### src/rtl/seq_step_decoder.sv
// ---------------------------------------------------------------------------
// seq_step_decoder: decodes a 2-bit step-sequencer state stream into
// fwd/bwd/restart/error pulses, position and lap counts, and a lock flag.
// Optional history register enabled by SEQ_DEC_HIST_EN.  Rev 1.0
// ---------------------------------------------------------------------------
`default_nettype none

module seq_step_decoder #(
   parameter int POS_W     = 8,
   parameter int ERR_LIMIT = 3
) (
   input  logic             iclk,
   input  logic             irst,
   input  logic             ivalid,
   input  logic [1:0]       ivalor,
   input  logic             iclr,
   output logic             ofwd,
   output logic             obwd,
   output logic             orestart,
   output logic             oerr,
   output logic             olock,
   output logic [POS_W-1:0] oposicion,
   output logic [POS_W-1:0] ovueltas,
   output logic [7:0]       ohist
);

   typedef enum logic [0:0] {
      ST_UNSYNC = 1'b0,
      ST_TRACK  = 1'b1
   } state_t;

   localparam logic [3:0]       C_ERR_LIMIT = 4'(ERR_LIMIT);
   localparam logic [POS_W-1:0] C_ONE       = POS_W'(1);

   state_t           state_q, state_d;
   logic [1:0]       prev_q, prev_d;
   logic [3:0]       errs_q, errs_d;
   logic [POS_W-1:0] pos_q, pos_d;
   logic [POS_W-1:0] laps_q, laps_d;
   logic             fwd_q, fwd_d;
   logic             bwd_q, bwd_d;
   logic             rstrt_q, rstrt_d;
   logic             err_q, err_d;

   always_comb begin
      state_d = state_q;
      prev_d  = prev_q;
      errs_d  = errs_q;
      pos_d   = pos_q;
      laps_d  = laps_q;
      fwd_d   = 1'b0;
      bwd_d   = 1'b0;
      rstrt_d = 1'b0;
      err_d   = 1'b0;

      if (ivalid) begin
         prev_d = ivalor;
         errs_d = 4'd0;
         if (state_q == ST_UNSYNC) begin
            state_d = ST_TRACK;
         end else begin
            // Decode the transition {previous, current}
            case ({prev_q, ivalor})
               4'b0001, 4'b0110, 4'b1011: begin
                  fwd_d = 1'b1;
                  pos_d = pos_q + C_ONE;
               end
               4'b1100: begin
                  fwd_d  = 1'b1;
                  pos_d  = pos_q + C_ONE;
                  laps_d = laps_q + C_ONE;
               end
               4'b0100, 4'b1001, 4'b1110: begin
                  bwd_d = 1'b1;
                  pos_d = pos_q - C_ONE;
               end
               4'b1000: begin
                  rstrt_d = 1'b1;
                  pos_d   = '0;
               end
               4'b0010, 4'b0011, 4'b0111, 4'b1101: begin
                  err_d  = 1'b1;
                  errs_d = errs_q + 4'd1;
                  if (errs_q + 4'd1 == C_ERR_LIMIT) begin
                     state_d = ST_UNSYNC;
                     errs_d  = 4'd0;
                  end
               end
               default: begin
                  errs_d = 4'd0;
               end
            endcase
         end
      end

      // Clear overrides any concurrent step or wrap on the counters
      if (iclr) begin
         pos_d  = '0;
         laps_d = '0;
      end
   end

   always_ff @(posedge iclk) begin
      if (!irst) begin
         state_q <= ST_UNSYNC;
         prev_q  <= 2'd0;
         errs_q  <= 4'd0;
         pos_q   <= '0;
         laps_q  <= '0;
         fwd_q   <= 1'b0;
         bwd_q   <= 1'b0;
         rstrt_q <= 1'b0;
         err_q   <= 1'b0;
      end else begin
         state_q <= state_d;
         prev_q  <= prev_d;
         errs_q  <= errs_d;
         pos_q   <= pos_d;
         laps_q  <= laps_d;
         fwd_q   <= fwd_d;
         bwd_q   <= bwd_d;
         rstrt_q <= rstrt_d;
         err_q   <= err_d;
      end
   end

   assign ofwd      = fwd_q;
   assign obwd      = bwd_q;
   assign orestart  = rstrt_q;
   assign oerr      = err_q;
   assign olock     = (state_q == ST_TRACK);
   assign oposicion = pos_q;
   assign ovueltas  = laps_q;

`ifdef SEQ_DEC_HIST_EN
   logic [7:0] hist_q;

   always_ff @(posedge iclk) begin
      if (!irst) begin
         hist_q <= 8'd0;
      end else if (ivalid) begin
         hist_q <= {hist_q[5:0], ivalor};
      end
   end

   assign ohist = hist_q;
`else
   assign ohist = 8'd0;
`endif

endmodule

`default_nettype wire

### config.mk
export PLATFORM = ihp-sg13g2
export DESIGN_NAME = seq_step_decoder
export DESIGN_NICKNAME = d
export VERILOG_FILES = /design/src/rtl/seq_step_decoder.sv
export SDC_FILE = /design/constraint.sdc
export NUM_CORES = 1
export LEC_CHECK = 0
export ABC_CLOCK_PERIOD_IN_PS = 1200
export BUFFER_PORTS_ARGS = -buffer_cell sg13g2_buf_1
export CAP_MARGIN = 20
export CORE_MARGIN = 24
export CORE_UTILIZATION = 35
export DETAILED_ROUTE_END_ITERATION = 8
export PLACE_DENSITY = 0.6
export SETUP_SLACK_MARGIN = 0.1
export SLEW_MARGIN = 20
export SYNTH_ARGS = -nofsm -noshare
export SYNTH_HDL_FRONTEND = slang
export SYNTH_SLANG_ARGS = --single-unit
### constraint.sdc
create_clock -name iclk -period 1.2 [get_ports iclk]
set_input_delay 0.18 -clock iclk [delete_from_list [all_inputs] [get_ports iclk]]
set_output_delay 0.18 -clock iclk [all_outputs]
set_load 0.02 [all_outputs]
## Word level (Yosys, flattened, before mapping)

Cells that the tools add are included.
Widths: inputs -> output; s select.

| operators by class | value |
|---|---|
| add/subtract/negate cells | 4 |
| eq/ne operators | 13 |
| multiplexer cells | 11 |
| bitwise operators | 1 |
| reductions and logical operators | 8 |

Operator list:

| cell | number |
|---|---|
| $eq 4x4->1 const B | 6 |
| $pmux 8 s3 | 1 |
| $add 8x1->8 const B | 2 |
| $eq 4x2->1 const B | 3 |
| $eq 4x3->1 const B | 3 |
| $mux 4 | 3 |
| $reduce_and 3->1 | 3 |
| $reduce_or 4->1 | 2 |
| $sub 8x1->8 const B | 1 |
| $mux 1 | 7 |
| $add 4x1->4 const B | 1 |
| $eq 4x1->1 const B | 1 |
| $reduce_bool 3->1 | 1 |
| $reduce_or 3->1 | 1 |
| $reduce_or 2->1 | 1 |
| $not 1->1 | 1 |

| storage, ports and cells | value |
|---|---|
| flip-flop bits (word level) | 27 |
| input bits | 6 |
| word-level logic and storage cells | 46 |

## Depth between registers and ports, before layout

| logic depth | value |
|---|---|
| word-level depth | 5 |
| mapped depth | 7 |

## Worst setup path before layout

OpenSTA, ideal clock, no wires.

| timing path | value |
|---|---|
| path kind | flip-flop to flip-flop |
| start | register state_q (netlist: olock) |
| end | register laps_q[5] (netlist: ovueltas[5]) |
| data arrival time | 1016 ps |
| path slack | 63 ps |
| stages on the path, launching flop included | 8 |
| path buffers | 2 |
| path through | dfrbpq_1 > and2_1 > buf_4 > and4_1 > buf_8 > nand4_1 > xor2_1 > nor2_1 |

| between the ends | value |
|---|---|
| cells in the longest elaborated chain, start to end | 1 |

Ends and longest elaborated chain:

| element | RTL line | source |
|---|---|---|
| start, declared | 35 | `state_t state_q, state_d;` |
| start signal, assigned | 115 | `state_q <= state_d;` |
| $reduce_and 3->1 (no source line) | n/a |  |
| end signal, assigned | 119 | `laps_q <= laps_d;` |
| end, declared | 39 | `logic [POS_W-1:0] laps_q, laps_d;` |

Every way passes these cells.
A chain may end at the register's enable or synchronous reset.

## Worst setup path after layout

| timing path | value |
|---|---|
| start | register prev_q[0] |
| end | register pos_q[7] (netlist: oposicion[7]) |

| between the ends | value |
|---|---|
| cells in the longest elaborated chain, start to end | 4 |

Ends and longest elaborated chain:

| element | RTL line | source |
|---|---|---|
| start, declared | 36 | `logic [1:0] prev_q, prev_d;` |
| start signal, assigned | 116 | `prev_q <= prev_d;` |
| $eq 4x4->1, or another cell as far along | 63 | `case ({prev_q, ivalor})` |
| $reduce_or 4->1 (no source line) / $reduce_or 3->1 (equally long branches) | n/a |  |
| $reduce_bool 3->1 (no source line) | n/a |  |
| $reduce_and 3->1 (no source line) | n/a |  |
| end signal, assigned | 118 | `pos_q <= pos_d;` |
| end, declared | 38 | `logic [POS_W-1:0] pos_q, pos_d;` |

Parallel ways exist; a longest one is shown, timed or not.

==> metrics <==
Slew @ Worst Pin 201.0 ps; leakage around 0.28 uW; power dissipated by switching net loads around 470 uW; number of antenna violations at the first check in global routing 0; wire length reported by the detailed router about 5600 um; total grt overflow 0; required time of the critical path ~1300 ps; mean cell area of the mapped netlist about 16 um2; initial core utilization 0.3736; Post-synth top flop sg13g2_dfrbpq_1; final routed wire length divided by cell count 20.38 um; PwrDens 580.4 mW/mm2; placer's final routability congestion estimate a little under 0.5; layout cell share with drive strength beyond 1 0.1026; max incr delay on CP 200 ps; buffering stage count on the worst path with inverters included 1; Multi-input gate area 0.001439 mm2; CTS Buf Count 5; combinational share of power 0.199; worst vdd rail ir drop approximately 4 mV; result of the run complete, no violations; IO Pins 35; Metal4 track utilization from global routing 0; register-to-register setup slack slightly above 100 ps; most frequent cells after synthesis 27 x sg13g2_dfrbpq_1, 15 x sg13g2_nor2_1, 13 x sg13g2_o21ai_1; fill cell count 505; Max Cap Violations 0; Num Clock Sinks 27; global route hottest layer Metal2; Clock Pin Slew Worst Setup and Hold Paths ~60 ps; number of detailed-route iterations in the first pass 4; Skew-Pair Late Insertion Delay approximately 200 ps; worst setup path class flip-flop to flip-flop; Cell Chain, Critical Path nor2b_2, mux2_1, buf_8, mux2_1, or4_1, o21ai_1; DR DRC count 0; Via Count 1406; GR Util Metal3 0.06286; setup repair after global routing missed its margin true; ANT nets after route 0; final cycle utilization of the critical path 0.9154; pin count of the biggest net entering global routing 9; post-synthesis register bit count 27; area added between synthesis and finish 23.09%; cells taking the most area after synthesis sg13g2_dfrbpq_1 44%, sg13g2_xor2_1 4.8%, sg13g2_o21ai_1 3.9%; core area 0.008012 mm2; diode count 0; vertical die dimension 140.5 um; number of well taps 0; wire length of the first global-routing pass a little under 9000 um; CP Launch Type flip-flop; most repeated library cell on the critical path sg13g2_mux2_1; Synth top area share 0.4418; portion of total power attributed to sequential cells 0.626; skew final 10.62 ps; Mapped Cells ~180; critical path capture point type flip-flop; Die Outline Area roughly 0.020 mm2; Min Hold Slack between 200 and 300 ps; clk buf depth 2; CTS tree done; top cell family by delay on the critical path multiplexers; Ys Warns 1; final core utilization 0.4599; vias in the first global route ~1400; final critical path time including I/O delays and setup roughly 1100 ps; Metal2 Track Usage GR 0.1005; CTS H-Tree Depth 2; maximum fanout encountered on the critical timing path 8; number of failing hold endpoints at the final stage 0; Starting DRT DRC Count 95; Root Buffer Master sg13g2_buf_4; number of different library cells in the post-synthesis netlist 33; tightest slew margin relative to the limit 0.9198; DP HPWL about 4400 um; Final Net Count ~280; most used standard cell by instance count after synthesis sg13g2_dfrbpq_1; Row Count 23; clock network fraction of design power 0.175; cell area after synthesis 0.002994 mm2; internal power between 1500 and 2000 uW; highest-delay cell along the critical path sg13g2_dfrbpq_2; post-synthesis sequential area ratio 0.4418; Vias per Instance about 5.2; die extent in x approximately 140 um; maximum frequency from static timing analysis slightly above 0.9 GHz; count of pins over their slew limit 0; Port Buffers 26; Hold/Removal Path Class primary input to flip-flop; final sum of negative setup slack 0 ps; count of final setup violators 0; pins over their fanout limit 0; most area-hungry cell type in the Yosys netlist sg13g2_dfrbpq_1; CP Data Arrival Time roughly 1200 ps; total track usage 0.03976; switching share of power 0.2191; sequential cell area in the final layout ~0.0013 mm2
==> placed cells by master (no fill, tap or decap), drive strengths merged, types with 3 or more instances in the layout <==
cell,instances
a21o,3
a21oi,10
a22oi,5
and2,10
and3,4
and4,4
buf,71
dfrbpq,27
inv,11
mux2,6
nand2,6
nand2b,8
nand3,6
nand3b,3
nand4,6
nor2,16
nor2b,4
nor4,4
o21ai,13
or4,5
tiehi,27
tielo,8
xnor2,3
xor2,10
==> logic make-up after synthesis <==
logic type | count (synthesis) | share of synthesized area
flops | 27 | 0.4418
mux | 6 | 0.03637
compound gates | 33 | 0.1121
simple gates | 77 | 0.2630
xor+xnor | 13 | 0.06303
other cells | 2 | 0.004849
buf+inv | 26 | 0.07879
==> area by class of cell <==
class | instances | share of cell area
tie cells | 35 | 0.06893
flip-flops and latches | 27 | 0.3609
clock buffers | 7 | 0.02363
clock inverters | 1 | 0.001477
repair buffers | 64 | 0.1398
inverters | 10 | 0.01477
multi-input cells | 129 | 0.3904
==> metal layers <==
layer	up-vias	wire (um)
Metal4	0	90
Metal5	-	0
Metal2	582	3070
Metal1	802	-
Metal3	22	2404
==> power by group through the flow <==
stage          registers, uW  logic, uW  clock network (uW)
2_1_floorplan           1390        264                   0
3_3_place_gp            1360        402                   0
3_5_place_dp            1360        406                   0
4_1_cts                 1340        421                 399
5_1_grt                 1340        476                 423
6_report                1340        425                 374
==> tightest hold or removal path, stage by stage <==
cell	delay, ps
sg13g2_buf_1	90
sg13g2_nand2_1	50
sg13g2_o21ai_1	40
sg13g2_and2_1	70
==> timing repair <==
action	CTS	global route
hold buffers	0	0
pin swaps	6	8
hold endpoints to repair	0	0
setup buffers	11	5
endpoints found under the setup margin	9	12
gates resized for setup	7	5
==> state kept, by name (all words and copies together) (netlist names) <==
register and cells:
olock 1, oposicion 8, errs_q 4, obwd 1, ovueltas 8, prev_q 2
oerr 1, orestart 1, ofwd 1
==> metrics by stage <==
step | area, um2 | total power [uW] | setup slack (ps) | instances
finish | 3685 | 2139 | 101.6 | 273
global route | 3685 | 2243 | 25.51 | 273
CTS | 3632 | 2160 | 100.3 | 268
detailed placement | 3420 | 1765 | -36.87 | 249
global placement | 3420 | 1761 | -9.328 | 249
floorplan | 3235 | 1655 | 105.0 | 217
==> final timing paths <==
kind | from | to | cells after the start
worst max-delay path | prev_q[0] | oposicion[7] | 6
worst min-delay path | ivalor[0] | prev_q[0] | 4
worst max register to register | prev_q[0] | oposicion[7] | 6
worst min register to register | oposicion[7] | oposicion[7] | 2
Power figures use the tool's default switching activity.
